==> src/rtl/riscv_defs_pkg.sv <==
// Shared definitions for the multicycle RISC-V control path: opcode
// constants, the controller state encoding and the datapath select
// encodings used by multicycle_controller and alu_control_unit.
package riscv_defs_pkg;

  localparam logic [6:0] OP_LOAD   = 7'b0000011;
  localparam logic [6:0] OP_STORE  = 7'b0100011;
  localparam logic [6:0] OP_RTYPE  = 7'b0110011;
  localparam logic [6:0] OP_ITYPE  = 7'b0010011;
  localparam logic [6:0] OP_BRANCH = 7'b1100011;
  localparam logic [6:0] OP_JAL    = 7'b1101111;

  typedef enum logic [3:0] {
    S_FETCH,
    S_DECODE,
    S_MEMADR,
    S_MEMREAD,
    S_MEMWB,
    S_MEMWRITE,
    S_EXEC_R,
    S_EXEC_I,
    S_ALUWB,
    S_BEQ,
    S_JAL,
    S_TRAP
  } mc_state_e;

  typedef enum logic [1:0] {
    SRCA_PC    = 2'b00,
    SRCA_OLDPC = 2'b01,
    SRCA_RS1   = 2'b10
  } src_a_e;

  typedef enum logic [1:0] {
    SRCB_RS2  = 2'b00,
    SRCB_IMM  = 2'b01,
    SRCB_FOUR = 2'b10
  } src_b_e;

  typedef enum logic [1:0] {
    ALUOP_ADD   = 2'b00,
    ALUOP_SUB   = 2'b01,
    ALUOP_FUNCT = 2'b10
  } alu_op_e;

  typedef enum logic [1:0] {
    RES_ALUOUT    = 2'b00,
    RES_DATA      = 2'b01,
    RES_ALURESULT = 2'b10
  } result_src_e;

  // States that hold a memory request open until mem_ready.
  function automatic logic is_mem_state(input mc_state_e s);
    return (s == S_FETCH) || (s == S_MEMREAD) || (s == S_MEMWRITE);
  endfunction

endpackage

==> src/rtl/mc_mem_wait_timer.sv <==
// Memory wait timer: counts consecutive cycles with an open request and no
// mem_ready, saturating at all-ones, and flags a timeout on the cycle the
// count sits at MEM_WAIT_MAX while the memory is still not ready.
// Ports:
//   clk         clock
//   reset       synchronous active-high reset
//   clear_i     restart the count (controller entering a memory state)
//   mem_req_i   request is open this cycle
//   mem_ready_i memory completes the access this cycle
//   timeout_o   limit reached with no ready; MEM_WAIT_MAX=0 disables it
module mc_mem_wait_timer #(
  parameter int unsigned MEM_WAIT_MAX = 255,
  parameter int unsigned WAIT_W       = 8
) (
  input  logic clk,
  input  logic reset,
  input  logic clear_i,
  input  logic mem_req_i,
  input  logic mem_ready_i,
  output logic timeout_o
);

  localparam logic [WAIT_W-1:0] LIMIT      = WAIT_W'(MEM_WAIT_MAX);
  localparam logic [WAIT_W-1:0] SAT        = '1;
  localparam bit                TIMEOUT_EN = (MEM_WAIT_MAX != 0);

  logic [WAIT_W-1:0] cnt_q, cnt_d;

  always_comb begin
    cnt_d = cnt_q;
    if (clear_i || mem_ready_i) begin
      cnt_d = '0;
    end else if (mem_req_i && (cnt_q != SAT)) begin
      cnt_d = cnt_q + 1'b1;
    end
  end

  // NOTE: sequential state is updated with <= only, so every flop samples
  // the pre-edge value of every other flop regardless of block order.
  always_ff @(posedge clk) begin
    if (reset) cnt_q <= '0;
    else       cnt_q <= cnt_d;
  end

  // A ready on the limit cycle wins, hence the !mem_ready_i term.
  assign timeout_o = TIMEOUT_EN && mem_req_i && !mem_ready_i && (cnt_q == LIMIT);

endmodule

==> src/rtl/multicycle_controller.sv <==
// Control FSM for the shared-ALU, unified-memory multicycle CPU datapath.
// Ports:
//   clk, reset                 clock, synchronous active-high reset
//   opcode, zero, mem_ready    instruction opcode, ALU zero flag, memory done
//   mem_req, mem_write         memory handshake request and direction
//   adr_src                    memory address select (0=PC, 1=result)
//   ir_write, pc_write         IR/old_pc load, PC load
//   reg_write                  register-file write enable
//   alu_src_a, alu_src_b       ALU operand selects
//   alu_op                     ALU operation class for alu_control_unit
//   result_src                 result bus select
//   retire                     one-cycle pulse per completed instruction
//   halted, bus_error          sticky trap status and trap cause
module multicycle_controller
  import riscv_defs_pkg::*;
#(
  parameter int unsigned MEM_WAIT_MAX = 255,
  parameter int unsigned WAIT_W       = 8
) (
  input  logic       clk,
  input  logic       reset,
  input  logic [6:0] opcode,
  input  logic       zero,
  input  logic       mem_ready,
  output logic       mem_req,
  output logic       mem_write,
  output logic       adr_src,
  output logic       ir_write,
  output logic       pc_write,
  output logic       reg_write,
  output logic [1:0] alu_src_a,
  output logic [1:0] alu_src_b,
  output logic [1:0] alu_op,
  output logic [1:0] result_src,
  output logic       retire,
  output logic       halted,
  output logic       bus_error
);

  mc_state_e state_q, state_d;
  logic      halted_q, bus_error_q;
  logic      req_open;
  logic      timer_clear;
  logic      timeout;

  // Request as seen by the timer; the output copy is additionally gated by reset.
  assign req_open    = is_mem_state(state_q);
  assign timer_clear = (state_d != state_q) && is_mem_state(state_d);

  mc_mem_wait_timer #(
    .MEM_WAIT_MAX (MEM_WAIT_MAX),
    .WAIT_W       (WAIT_W)
  ) u_wait_timer (
    .clk         (clk),
    .reset       (reset),
    .clear_i     (timer_clear),
    .mem_req_i   (req_open),
    .mem_ready_i (mem_ready),
    .timeout_o   (timeout)
  );

  // State register and sticky trap status.
  always_ff @(posedge clk) begin
    if (reset) begin
      state_q     <= S_FETCH;
      halted_q    <= 1'b0;
      bus_error_q <= 1'b0;
    end else begin
      state_q <= state_d;
      if (state_d == S_TRAP) halted_q    <= 1'b1;
      if (timeout)           bus_error_q <= 1'b1;
    end
  end

  // Next-state logic.
  always_comb begin
    state_d = state_q;
    unique case (state_q)
      S_FETCH: begin
        if (mem_ready)    state_d = S_DECODE;
        else if (timeout) state_d = S_TRAP;
      end
      S_DECODE: begin
        case (opcode)
          OP_LOAD, OP_STORE: state_d = S_MEMADR;
          OP_RTYPE:          state_d = S_EXEC_R;
          OP_ITYPE:          state_d = S_EXEC_I;
          OP_BRANCH:         state_d = S_BEQ;
          OP_JAL:            state_d = S_JAL;
          default:           state_d = S_TRAP;
        endcase
      end
      S_MEMADR:   state_d = (opcode == OP_LOAD) ? S_MEMREAD : S_MEMWRITE;
      S_MEMREAD: begin
        if (mem_ready)    state_d = S_MEMWB;
        else if (timeout) state_d = S_TRAP;
      end
      S_MEMWB:    state_d = S_FETCH;
      S_MEMWRITE: begin
        if (mem_ready)    state_d = S_FETCH;
        else if (timeout) state_d = S_TRAP;
      end
      S_EXEC_R, S_EXEC_I, S_JAL: state_d = S_ALUWB;
      S_ALUWB, S_BEQ:            state_d = S_FETCH;
      S_TRAP:                    state_d = S_TRAP;
      default:                   state_d = S_TRAP;
    endcase
  end

  // Output logic; reset forces every strobe low in the same cycle.
  always_comb begin
    // NOTE: every output is defaulted first so no path through the case
    // leaves a value unassigned and infers a latch.
    mem_req    = 1'b0;
    mem_write  = 1'b0;
    adr_src    = 1'b0;
    ir_write   = 1'b0;
    pc_write   = 1'b0;
    reg_write  = 1'b0;
    retire     = 1'b0;
    alu_src_a  = SRCA_PC;
    alu_src_b  = SRCB_RS2;
    alu_op     = ALUOP_ADD;
    result_src = RES_ALUOUT;
    if (!reset) begin
      unique case (state_q)
        S_FETCH: begin
          mem_req = 1'b1;
          if (mem_ready) begin
            // PC+4 goes straight onto the result bus into PC.
            ir_write   = 1'b1;
            pc_write   = 1'b1;
            alu_src_b  = SRCB_FOUR;
            result_src = RES_ALURESULT;
          end
        end
        S_DECODE: begin
          // Branch target old_pc+imm is parked in alu_out.
          alu_src_a = SRCA_OLDPC;
          alu_src_b = SRCB_IMM;
        end
        S_MEMADR: begin
          alu_src_a = SRCA_RS1;
          alu_src_b = SRCB_IMM;
        end
        S_MEMREAD: begin
          mem_req = 1'b1;
          adr_src = 1'b1;
        end
        S_MEMWB: begin
          result_src = RES_DATA;
          reg_write  = 1'b1;
          retire     = 1'b1;
        end
        S_MEMWRITE: begin
          mem_req   = 1'b1;
          mem_write = 1'b1;
          adr_src   = 1'b1;
          retire    = mem_ready;
        end
        S_EXEC_R: begin
          alu_src_a = SRCA_RS1;
          alu_op    = ALUOP_FUNCT;
        end
        S_EXEC_I: begin
          alu_src_a = SRCA_RS1;
          alu_src_b = SRCB_IMM;
          alu_op    = ALUOP_FUNCT;
        end
        S_ALUWB: begin
          reg_write = 1'b1;
          retire    = 1'b1;
        end
        S_BEQ: begin
          alu_src_a = SRCA_RS1;
          alu_op    = ALUOP_SUB;
          pc_write  = zero;
          retire    = 1'b1;
        end
        S_JAL: begin
          // PC takes the target from alu_out while the ALU forms old_pc+4.
          alu_src_a = SRCA_OLDPC;
          alu_src_b = SRCB_FOUR;
          pc_write  = 1'b1;
        end
        default: ;
      endcase
    end
  end

  assign halted    = halted_q;
  assign bus_error = bus_error_q;

endmodule

==> config.mk <==
export PLATFORM = ihp-sg13g2
export DESIGN_NAME = multicycle_controller
export DESIGN_NICKNAME = d
export VERILOG_FILES = /design/src/rtl/riscv_defs_pkg.sv /design/src/rtl/mc_mem_wait_timer.sv /design/src/rtl/multicycle_controller.sv
export SDC_FILE = /design/constraint.sdc
export NUM_CORES = 1
export LEC_CHECK = 0
export ABC_AREA = 1
export BUFFER_PORTS_ARGS = -buffer_cell sg13g2_buf_2
export CORE_MARGIN = 20
export CORE_UTILIZATION = 50
export CTS_CLUSTER_DIAMETER = 50
export DETAILED_ROUTE_END_ITERATION = 6
export GPL_ROUTABILITY_DRIVEN = 0
export PLACE_DENSITY = 0.86
export REMOVE_ABC_BUFFERS = 1
export SYNTH_ARGS = -nofsm -noshare
export SYNTH_HDL_FRONTEND = slang
export SYNTH_SLANG_ARGS = --single-unit
==> constraint.sdc <==
create_clock -name clk -period 1.19 [get_ports clk]
set_input_delay 0.1785 -clock clk [delete_from_list [all_inputs] [get_ports clk]]
set_output_delay 0.1785 -clock clk [all_outputs]
set_load 0.05 [all_outputs]
### Word level (Yosys, flattened, before mapping)

Cells that the tools add are included.

* bits of input ports: 11
* bits in registers: 14
* word-level logic and storage cells: 81

* multiplexer cells: 31
* eq/ne operators: 22
* reduce and logical (&&, ||, !) cells: 23
* $add $sub $neg: 1

Operator list (number)
* $pmux 4 s7: 1
* $eq 4x3->1 const B: 5
* $pmux 4 s5: 1
* $eq 4x4->1 const B: 4
* $mux 4: 4
* $eq 7x6->1 const B: 2
* $eq 7x7->1 const B: 2
* $mux 1: 13
* $eq 4x2->1 const B: 3
* $pmux 2 s2: 3
* $reduce_or 2->1: 6
* $reduce_or 3->1: 4
* $mux 2: 5
* $add 8x1->8 const B: 1
* $eq 8x8->1 const B: 1
* $logic_not 4->1: 2
* $ne 8x8->1 const B: 1
* $eq 7x2->1 const B: 1
* $eq 7x5->1 const B: 1
* $pmux 2 s3: 1
* $logic_or 1x1->1: 5
* $eq 4x1->1 const B: 1
* $logic_and 1x1->1: 4
* $ne 4x4->1: 1
* 5 further kinds: 5

### Depth between registers and ports, before layout

Gate-level depths: netlist of run 1.

* depth in word-level cells: 14
* gate-level depth with buffers: 15
* depth with buffers taken out: 15

### Cells and area by module

From an unflattened synthesis of run 1, not the netlist that was laid out.

* cells, all modules: 222
* area, all modules: 2395.0 sq um

By module, submodules not included
* multicycle_controller: cells each 162, instances 1, seq. area each 293.9 sq um, area an instance 1520.4 sq um
* mc_mem_wait_timer: cells each 60, instances 1, seq. area each 391.9 sq um, area an instance 874.5 sq um

### Worst setup path after synthesis of run 1

Ideal clock, no wire load.

* path kind: register to output
* from: reg state_q[0]
* to: out pc_write
* buffers on the path: 0
* data arrival time: 1.543 ns
* data required time: 1.012 ns
* path slack: -0.531 ns
* stages on the path, launching flop included: 7
* cell sequence: dfrbpq_1 nor2_1 nand2_1 nor3_1 a21oi_1 inv_1 a21o_1

* word-level cells in the longest chain between the ends: 3
* elaborated cells between the ends (all ways): 5
* those cells by class: eq/ne: 2; mux: 2; reduce/logical: 1

RTL lines
* from (decl): line multicycle_controller.sv:40 `mc_state_e state_q, state_d;`
* from (signal assigned): line multicycle_controller.sv:69 `state_q <= state_d;`
* $eq 4x4->1 or $logic_not 4->1 (tied branches): line multicycle_controller.sv:126 `unique case (state_q)`
* $pmux 1 s3 (*): line multicycle_controller.sv:126
* $mux 1 (*): line multicycle_controller.sv:125 `if (!reset) begin`
* to (decl): line multicycle_controller.sv:29 `output logic pc_write,`

Mark *: on every way between the ends. The rest lies on a longest branch, timed or not.

### Worst setup path after layout of run 1

* from: reg u_wait_timer.cnt_q[5]
* to: reg u_wait_timer.cnt_q[7]

* word-level cells in the longest chain between the ends: 11
* elaborated cells between the ends (all ways): 19
* those cells by class: add/sub: 1; eq/ne: 5; mux: 5; reduce/logical: 8

RTL lines
* from (decl): line mc_mem_wait_timer.sv:27 `logic [WAIT_W-1:0] cnt_q, cnt_d;`
* from (signal assigned): line mc_mem_wait_timer.sv:42 `else cnt_q <= cnt_d;`
* $eq 8x8->1: line mc_mem_wait_timer.sv:46 `assign timeout_o = TIMEOUT_EN && mem_req_i && !mem_ready_i && (cnt_q == LIMIT);`
* $logic_and 1x1->1: line mc_mem_wait_timer.sv:46
* $mux 4: line multicycle_controller.sv:81, multicycle_controller.sv:96, multicycle_controller.sv:101
* $mux 4, on equally long branches: line multicycle_controller.sv:80, multicycle_controller.sv:95, multicycle_controller.sv:100
* $pmux 4 s7: line multicycle_controller.sv:78 `unique case (state_q)`
* $eq 4x2->1 or $logic_not 4->1 (tied branches): line riscv_defs_pkg.sv:54 `return (s == S_FETCH) || (s == S_MEMREAD) || (s == S_MEMWRITE);`
* $logic_or 1x1->1 (2 in a row): line riscv_defs_pkg.sv:54
* $logic_and 1x1->1: line multicycle_controller.sv:48 `assign timer_clear = (state_d != state_q) && is_mem_state(state_d);`
* $logic_or 1x1->1: line mc_mem_wait_timer.sv:31 `if (clear_i || mem_ready_i) begin`
* $reduce_or 2->1 (no line)

Parallel ways exist; a longest one is shown, timed or not.
A chain may end at the register's enable or synchronous reset.

==> results of run 1 <==
flip-flops by register name (all words and copies together), names as in the netlist:
name	flops
bus_error	1
halted	1
state_q	4
u_wait_timer.cnt_q	8
through the flow:
stage	cell area, um^2	setup slack, ns
2_1_floorplan	2190	-1.01
3_3_place_gp	2890	-0.234
4_1_cts	3440	-0.205
6_report	3650	-0.467
5_1_grt	3650	-0.531
3_5_place_dp	2890	-0.277
final cells by class:
cell class,instances,area (um^2)
Multi-Input combinational cell,137,1430
Tie cell,14,102
Sequential cell,14,695
Inverter,25,172
Timing Repair Buffer,123,1220
Fill cell,89,269
Clock buffer,3,27.2
timing repair:
action	4_1_cts	5_1_grt
endpoints found under the setup margin	26	29
setup buffers	25	14
gates cloned	0	0
resized for setup	64	37
pin swaps	16	24
hold buffers	0	0
per-layer routing:
metal	part of all wire (%)	wire length, um
Metal3	35	3130
Metal4	20	1760
Metal5	0	0
Metal2	45	3960
cell families (layout without fill, tap and decap cells):
family / Yosys count / count (layout)
AO/OA/AOI/OAI: 24 / 24
AND/OR/NAND/NOR: 110 / 110
other: 1 / 14
flip-flops: 14 / 14
XOR/XNOR: 3 / 3
buffers and inverters: 27 / 151
synth_stat cells, types with 2 or more instances:
| master | count | area [um^2] |
|---|---|---|
| nand2_2 | 10 | 109 |
| nor2b_2 | 2 | 25.4 |
| dfrbpq_1 | 14 | 686 |
| buf_1 | 2 | 14.5 |
| o21ai_1 | 5 | 45.4 |
| xnor2_1 | 2 | 29.0 |
| nor2_1 | 20 | 145 |
| and2_1 | 4 | 36.3 |
| nand2b_1 | 3 | 27.2 |
| nand3_1 | 13 | 118 |
| inv_4 | 3 | 32.7 |
| inv_1 | 19 | 103 |
| nor2b_1 | 3 | 27.2 |
| nand2_1 | 32 | 232 |
| a21o_1 | 5 | 63.5 |
| nor3_1 | 13 | 118 |
| inv_2 | 3 | 21.8 |
| nor2_2 | 6 | 65.3 |
| a21oi_1 | 13 | 118 |
final timing paths:
path / start / endpoint / slack (ns)
worst min register to register: bus_error / bus_error / 0.32
worst min-delay path: bus_error / bus_error / 0.32
worst max register to register: u_wait_timer.cnt_q[5] / u_wait_timer.cnt_q[7] / -0.47
worst max-delay path: u_wait_timer.cnt_q[5] / u_wait_timer.cnt_q[7] / -0.47
worst max-delay path, cell delays in order, from the launching register on:
cell and delay, ns:
dfrbpq_2 0.21, nand2_1 0.08, nor2_2 0.07, nand3_1 0.18, nor2b_2 0.14, nand2_2 0.09
nand2_1 0.05, nand2b_1 0.08, nand2_2 0.07, buf_1 0.08, nand3_1 0.11, nand3_1 0.08
nor2_2 0.06, buf_2 0.09, nor3_1 0.13
where the power goes:
part / switching [mW] / internal (mW) / total [mW]
logic: 1.55 / 1.20 / 2.76
clock network: 0.0973 / 0.0510 / 0.148
registers: 0.0494 / 0.724 / 0.774
total: 1.70 / 1.98 / 3.68
==> metrics.md, run 1 <==
| Metric | Value |
|---|---|
| Final hold viol count | 0 |
| Worst EP arrival | 1.69 ns |
| Share of cells above drive strength 1 | 40.2% |
| DR WL/cell | 28.0 um |
| Worst Path Max Fanout | 4 |
| Port bufs | 27 |
| Cts bufs inserted | 3 |
| Seq/Total Area, Yosys | 32.4% |
| Setup CP Type | reg2reg |
| Routed WL | 8850 um |
| Core area | 3920 um^2 |
| Final Critical Period | 1.66 ns |
| Tap Count | 0 |
| Clk slew on worst S/H paths | 0.09 ns |
| Starting Density | 53.9% |
| Metal3 Use GR | 12.3% |
| Post-synthesis compound-gate area fraction | 11.4% |
| Failing checks | setup timing |
| Via count | 1950 |
| Tcrit/Tclk final | 139% |
| WHS | 0.323 ns |
| Syn_area_per_cell | 11.8 um^2 |
| Synthesized area | 2110 um^2 |
| Initial antenna violation count | 0 |
| Commonest cells after routing, fill and taps aside | buf_1, buf_2, nand2_1, nor2_2, nand2_2 |
| Global-route wire length before repair | 11900 um |
| Largest net degree at the start of global routing | 9 |
| Relative slew slack | 86.2% |
| CTS sink count | 14 |
| Startpoint Class | flip-flop |
| RSZ-0062 raised after global routing | yes |
| Layout Nets | 329 |
| First DRT Iteration DRCs | 296 |
| Tot Pwr | 3.68 mW |
| Worst Setup End Kind | flip-flop |
| Maximum vdd drop | 0.0112 V |
| # DRC | 0 |
| 1st-pass router iterations | 4 |
| Setup TNS | -6.65 ns |
| GRT busiest layer | Metal2 |
| Vias in the first global route | 1778 |
| Xor/xnor share of the synthesized area | 2.06% |
| Power per cell area | 1010 nW/um^2 |
| Final worst clock skew | 0.0109 ns |
| Root Driver | buf_2 |
| Vias/cell | 6.17 |
| Area grow syn2layout | 72.7% |
| Worst-Margin Slew | 0.347 ns |
| Worst setup margin | -0.467 ns |
| Most used DFF post-synth | dfrbpq_1 |
| Most common cell after layout, fill and taps aside | buf_1 |
| Leak pwr | 59.1 nW |
| Placed insts | 279 |
| Hold depth | 2 |
| Mux cell area share after synthesis | 0% |
| Grt ovf | 0 |
| Largest family of logic cells by synthesized area | simple AND/OR/NAND/NOR gates |
| Final slew viol count | 0 |
| CTS tree | built |
| Dpl hpwl | 3970 um |
| Critical path data required time | 1.22 ns |
| Die Height | 105 um |
| Metal2 Use GR | 27.8% |
| MaxCap Viol Count | 0 |
| DIE WIDTH | 105 um |
| Outcome | finished with violations |
| Final Util | 93.1% |
| FF-to-FF path depth | 14 |
| Mapped Cells | 179 |
| Ys Warns | 1 |
| Final setup fails | 28 |
| H-tree depth | 1 |
| Synth unique cells | 26 |
| Antenna cell count | 0 |
| I/O Pins | 28 |
| Post-route ant nets | 0 |
| Skew-Pair Late Insertion Delay | 0.19 ns |
| Hold WC Path Type | reg2reg |
| FMAX | 0.603 GHz |
| Flops & latches, synth | 14 |
| GRT Metal4 Usage | 2.88% |
| Simple-gate share of the synthesized area | 45.6% |
| Global-route usage over all layers | 10.1% |
| Max-fanout violation count | 0 |
| Total die area | 11000 um^2 |
| Non-filler instance count after layout | 316 |
| Rows | 16 |
| Clock Path Buffers | 2 |
No activity file was read; power rests on OpenSTA's default activity.
==> run 2, diff against run 1 <==
--- a/config.mk
+++ b/config.mk
@@ -7,13 +7,12 @@
 export LEC_CHECK = 0
 export ABC_AREA = 1
 export BUFFER_PORTS_ARGS = -buffer_cell sg13g2_buf_2
-export CORE_MARGIN = 20
-export CORE_UTILIZATION = 50
-export CTS_CLUSTER_DIAMETER = 50
+export CORE_AREA = 20 20 83 86
+export CTS_CLUSTER_DIAMETER = 120
 export DETAILED_ROUTE_END_ITERATION = 6
+export DIE_AREA = 0 0 103 106
 export GPL_ROUTABILITY_DRIVEN = 0
-export PLACE_DENSITY = 0.86
-export REMOVE_ABC_BUFFERS = 1
+export PLACE_DENSITY = 0.88
 export SYNTH_ARGS = -nofsm -noshare
 export SYNTH_HDL_FRONTEND = slang
 export SYNTH_SLANG_ARGS = --single-unit
==> constraint.sdc (replaced) <==
create_clock -name clk -period 1.9 [get_ports clk]
set_input_delay 0.285 -clock clk [delete_from_list [all_inputs] [get_ports clk]]
set_output_delay 0.285 -clock clk [all_outputs]
set_load 0.05 [all_outputs]
==> run 2 against run 1 <==
Net effect: the flow now finishes without violations; wire length shrank 54%; clock-buffer cell count stayed put; non-clock buffer count decreased by 95; cell count down 30%; sequential power fell by 37%; combinational power shrank 71%; first-iteration DRC count is 72% lower; clock power decreased by 41%; hold slack worse by 0.014 ns; via count fell by 41%; global-route usage shrank 4.5 points; total power shrank 63%.
==> metrics.md, run 2 (synthesis results as in run 1) <==
| Metric | Value |
|---|---|
| Outcome | finished, final reports clean |
| RSZ-0062 raised after global routing | no |
| Final Critical Period | 1.56 ns |
| Worst EP arrival | 1.60 ns |
| Post-route ant nets | 0 |
| Area grow syn2layout | 17.0% |
| Placed insts | 218 |
| Routed WL | 4080 um |
| Hold WC Path Type | reg2reg |
| Worst path most repeated cell | nor2_1 |
| Via count | 1156 |
| Critical path data required time | 1.94 ns |
| CTS tree | built |
| Worst-path cell chain | nand2_1, inv_1, o21ai_1, and2_1, nand2_1, nor2_1, nand2_2, inv_2, nor2_1, nor2_1, nor2b_2, nor2_2, nor3_1 |
| Grt ovf | 0 |
| Slowest stage delay, CP | 0.27 ns |
| Final slew viol count | 0 |
| Cts bufs inserted | 3 |
| # DRC | 0 |
| Metal4 WL post-DR | 100 um |
| CTS sink count | 14 |
| Vias/cell | 5.23 |
| Dpl cell area | 2450 um^2 |
| Non-filler instance count after layout | 221 |
| Setup TNS | 0 ns |
| CTS resizes | 0 |
| Tap Count | 0 |
| Slowest-stage cell, CP | dfrbpq_1 |
| Worst Setup End Kind | flip-flop |
| Clock Path Buffers | 2 |
| Dpl hpwl | 3450 um |
| Metal2 Use GR | 14.7% |
| Vias in the first global route | 1214 |
| FMAX | 0.641 GHz |
| Leak pwr | 88.4 nW |
| Setup CP Type | reg2reg |
| Tcrit/Tclk final | 82.2% |
| Global-route usage over all layers | 5.57% |
| Final Util | 65.5% |
| 1st-pass router iterations | 4 |
| Power per cell area | 551 nW/um^2 |
| H-tree depth | 1 |
| Global-route wire length before repair | 6900 um |
| Metal3 WL | 1710 um |
| MaxCap Viol Count | 0 |
| Maximum vdd drop | 0.00320 V |
| Rows | 16 |
| DIE WIDTH | 103 um |
| Delay-heaviest family, CP | simple AND/OR/NAND/NOR gates |
| Skew-Pair Late Insertion Delay | 0.17 ns |
| DR WL/cell | 18.5 um |
| Share of cells above drive strength 1 | 25.8% |
| Antenna cell count | 0 |
| Commonest cells after routing, fill and taps aside | nand2_1, buf_2, nor2_1, inv_1 |
| Final worst clock skew | 0.000204 ns |
| Die Height | 106 um |
| Metal3 Use GR | 8.49% |
| Max-fanout violation count | 0 |
| Post-route cell area | 2470 um^2 |
| I/O Pins | 28 |
| First DRT Iteration DRCs | 84 |
| WP buf/inv | 2 |
| Largest register FFs | 8 |
| Startpoint Class | flip-flop |
| Largest net degree at the start of global routing | 9 |
| Hold Buf Count CTS | 0 |
| Port bufs | 27 |
| Clk slew on worst S/H paths | 0.07 ns |
| GRT Metal4 Usage | 0% |
| Worst-Margin Slew | 0.209 ns |
| Wl on Metal2 | 2270 um |
| WHS | 0.310 ns |
| Core area | 3770 um^2 |
| # Post-CTS Setup Buffers | 0 |
| Final setup fails | 0 |
| Layout Nets | 234 |
| Root Driver | buf_2 |
| GRT busiest layer | Metal2 |
| Worst Path Max Fanout | 8 |
| Biggest regs | u_wait_timer.cnt_q (8), state_q (4) |
| Total die area | 10900 um^2 |
| Register name with the most flops | u_wait_timer.cnt_q |
| Final hold viol count | 0 |
| Relative slew slack | 91.7% |
| Starting Density | 56.0% |
| Most common cell after layout, fill and taps aside | nand2_1 |
| Initial antenna violation count | 0 |
run 2: changes by cell type in the layout (fill, tap and decap cells not counted), sizes merged:
cell	before	now
buf	126	31
run 2: layout make-up:
| type | instances | area, um^2 |
|---|---|---|
| clock buffer | 3 | 27.2 |
| timing repair buffer | 28 | 252 |
| tie | 14 | 102 |
| multi-input combinational | 137 | 1250 |
| inverter | 25 | 158 |
| fill | 224 | 1300 |
| sequential | 14 | 686 |
run 2: worst reg2reg max path, stage by stage (launching register included):
cell and delay, ns:
dfrbpq_1 0.27, nand2_1 0.09, inv_1 0.06, o21ai_1 0.15, and2_1 0.12, nand2_1 0.05, nor2_1 0.12, nand2_2 0.12
inv_2 0.05, nor2_1 0.04, nor2_1 0.07, nor2b_2 0.11, nor2_2 0.08, nor3_1 0.09
run 2: layer usage:
metal   up-vias  part of all wire, %
Metal1      647                    -
Metal2      493                   56
Metal3       16                   42
Metal4        0                  2.4
Metal5        -                    0
run 2: power by group:
part / switching (mW) / internal (mW)
Sequential: 0.0380 / 0.449
Clock: 0.0559 / 0.0318
Combinational: 0.536 / 0.253
Total: 0.630 / 0.734
run 2: path summary, 6_finish.rpt:
kind	from	endpoint	slack, ns	cells after the start
hold reg to reg	bus_error	bus_error	0.31	2
setup / recovery	state_q[0]	u_wait_timer.cnt_q[2]	0.34	13
hold / removal	bus_error	bus_error	0.31	2
setup reg to reg	state_q[0]	u_wait_timer.cnt_q[2]	0.34	13
run 2: stage by stage:
step / worst slack, ns / total power [mW]
floorplan: 0.0249 / 1.11
global placement: 0.355 / 1.27
detailed placement: 0.336 / 1.28
CTS: 0.327 / 1.37
global route: 0.129 / 1.47
finish: 0.339 / 1.36
==> run 3, diff against run 2 <==
--- a/config.mk
+++ b/config.mk
@@ -7,12 +7,12 @@
 export LEC_CHECK = 0
 export ABC_AREA = 1
 export BUFFER_PORTS_ARGS = -buffer_cell sg13g2_buf_2
-export CORE_AREA = 20 20 83 86
+export CORE_MARGIN = 20
+export CORE_UTILIZATION = 50
 export CTS_CLUSTER_DIAMETER = 120
 export DETAILED_ROUTE_END_ITERATION = 6
-export DIE_AREA = 0 0 103 106
 export GPL_ROUTABILITY_DRIVEN = 0
-export PLACE_DENSITY = 0.88
+export PLACE_DENSITY = 0.86
 export SYNTH_ARGS = -nofsm -noshare
 export SYNTH_HDL_FRONTEND = slang
 export SYNTH_SLANG_ARGS = --single-unit
==> constraint.sdc (replaced) <==
create_clock -name clk -period 1.4 [get_ports clk]
set_input_delay 0.21 -clock clk [delete_from_list [all_inputs] [get_ports clk]]
set_output_delay 0.21 -clock clk [all_outputs]
set_load 0.05 [all_outputs]
==> run 3 against run 2 <==
Net effect: the flow now finishes with violations (setup timing); sequential share of layout area decreased by 4.5 points; total power increased by 75%; critical path depth increased by 1; largest cell class unchanged; wire length increased by 33%; hold slack got worse by 0.0025 ns; first-iteration DRC count increased by 48%; utilization increased by 11 points; global-route usage increased by 0.85 points; critical endpoint is now u_wait_timer.cnt_q[5].
==> metrics.md, run 3 (synthesis results as in run 1) <==
| Metric | Value |
|---|---|
| Vias/cell | 5.53 |
| Metal2 Use GR | 17.7% |
| Relative slew slack | 86.3% |
| Core area | 3920 um^2 |
| Setup CP Type | reg2reg |
| Most common cell after layout, fill and taps aside | buf_1 |
| Global-route wire length before repair | 7960 um |
| Largest net degree at the start of global routing | 9 |
| Total die area | 11000 um^2 |
| Worst Path Max Fanout | 8 |
| H-tree depth | 1 |
| Fillers | 173 |
| Port bufs | 27 |
| MaxCap Viol Count | 0 |
| FMAX | 0.669 GHz |
| Post-route ant nets | 0 |
| Final hold viol count | 0 |
| Metal3 Use GR | 9.14% |
| Clk slew on worst S/H paths | 0.08 ns |
| Area grow syn2layout | 42.0% |
| Biggest regs | u_wait_timer.cnt_q (8), state_q (4) |
| Starting Density | 53.9% |
| First DRT Iteration DRCs | 124 |
| Initial antenna violation count | 0 |
| Worst Setup End Kind | flip-flop |
| RSZ-0062 raised after global routing | yes |
| Leak pwr | 78.3 nW |
| Outcome | finished with violations |
| Startpoint Class | flip-flop |
| CTS tree | built |
| WHS | 0.307 ns |
| Reg-to-Reg Start | state_q[1] |
| Critical path data required time | 1.44 ns |
| Power per cell area | 797 nW/um^2 |
| Worst-Margin Slew | 0.345 ns |
| Grt ovf | 0 |
| Share of cells above drive strength 1 | 35.7% |
| Skew-Pair Late Insertion Delay | 0.17 ns |
| Worst EP arrival | 1.53 ns |
| Hold Buf Count CTS | 0 |
| Crit. Startpoint | state_q[1] |
| Tap Count | 0 |
| GRT Metal4 Usage | 0% |
| Final Critical Period | 1.50 ns |
| 1st-pass router iterations | 4 |
| Routed WL | 5450 um |
| R2r setup slk | -0.1 ns |
| Largest register FFs | 8 |
| Antenna cell count | 0 |
| Maximum vdd drop | 0.00879 V |
| Beginning of the worst hold path | bus_error |
| Final setup fails | 9 |
| Layout Nets | 282 |
| Clock Path Buffers | 2 |
| Dpl hpwl | 3510 um |
| Tcrit/Tclk final | 107% |
| # DRC | 0 |
| Setup TNS | -0.597 ns |
| Global-route usage over all layers | 6.42% |
| Cts bufs inserted | 3 |
| GRT busiest layer | Metal2 |
| Max-fanout violation count | 0 |
| Commonest cells after routing, fill and taps aside | buf_1, buf_2, nand2_1, nor2_1, nand2_2 |
| DIE WIDTH | 105 um |
| DR WL/cell | 20.3 um |
| Root Driver | buf_2 |
| Die Height | 105 um |
| CTS sink count | 14 |
| Hold WC Path Type | reg2reg |
| Final slew viol count | 0 |
| Via count | 1487 |
| Final worst clock skew | 0.00592 ns |
| Worst setup margin | -0.0958 ns |
| Failing checks | setup timing |
| Rows | 16 |
| Vias in the first global route | 1364 |
| I/O Pins | 28 |
| Register name with the most flops | u_wait_timer.cnt_q |
## run 3: final timing paths
check	end	cells past startpoint
min reg2reg	bus_error	2
max reg2reg	u_wait_timer.cnt_q[5]	14
max	u_wait_timer.cnt_q[5]	14
min	bus_error	2
## run 3: per-layer routing
metal | wire length [um] | up-vias
Metal2 | 2930 | 654
Metal4 | 509 | 0
Metal5 | 0 | -
Metal1 | - | 747
Metal3 | 2010 | 86
## run 3: layout make-up
| type | count | area, um^2 | share of cell area, % |
|---|---|---|---|
| Sequential cell | 14 | 697 | 23.2 |
| Clock buffer | 3 | 27.2 | 0.907 |
| Timing Repair Buffer | 76 | 653 | 21.8 |
| Inverter | 25 | 165 | 5.50 |
| Multi-Input combinational cell | 137 | 1360 | 45.2 |
| Tie cell | 14 | 102 | 3.39 |
## run 3: power by group
group,internal (mW),switching [mW]
Clock,0.0432,0.0750
Sequential,0.617,0.0412
Combinational,0.647,0.969
Total,1.31,1.08
## run 3: timing repair
| item | in CTS | in global routing |
|---|---|---|
| setup endpoints to repair | 10 | 11 |
| setup buffers | 14 | 18 |
| pin swaps | 10 | 16 |
| resized for setup | 16 | 23 |
## run 3: worst max-delay path, cell delays in order (launching register included)
cell and delay, ns:
dfrbpq_2 0.23, inv_4 0.04, nand2_2 0.06, nor2_2 0.11, nor2_2 0.07, nand2_2 0.05, nand3_1 0.17, buf_2 0.13
and2_2 0.10, nand2_2 0.04, nand2_1 0.06, nand3_1 0.06, nor2_2 0.05, buf_8 0.09, nor3_2 0.08
## run 3: metrics by stage
| step | instances | setup slack (ns) | utilization (%) | instance area, um^2 | power [mW] |
|---|---|---|---|---|---|
| 2_1_floorplan | 192 | 0.0399 | - | 2220 | 1.51 |
| 3_3_place_gp | 235 | -0.0461 | 65.8 | 2580 | 1.80 |
| 3_5_place_dp | 235 | -0.107 | 65.8 | 2580 | 1.81 |
| 4_1_cts | 252 | 0.000541 | 71.0 | 2780 | 2.13 |
| 5_1_grt | 269 | -0.188 | 76.6 | 3000 | 2.53 |
| 6_report | 269 | -0.0958 | 76.6 | 3000 | 2.39 |
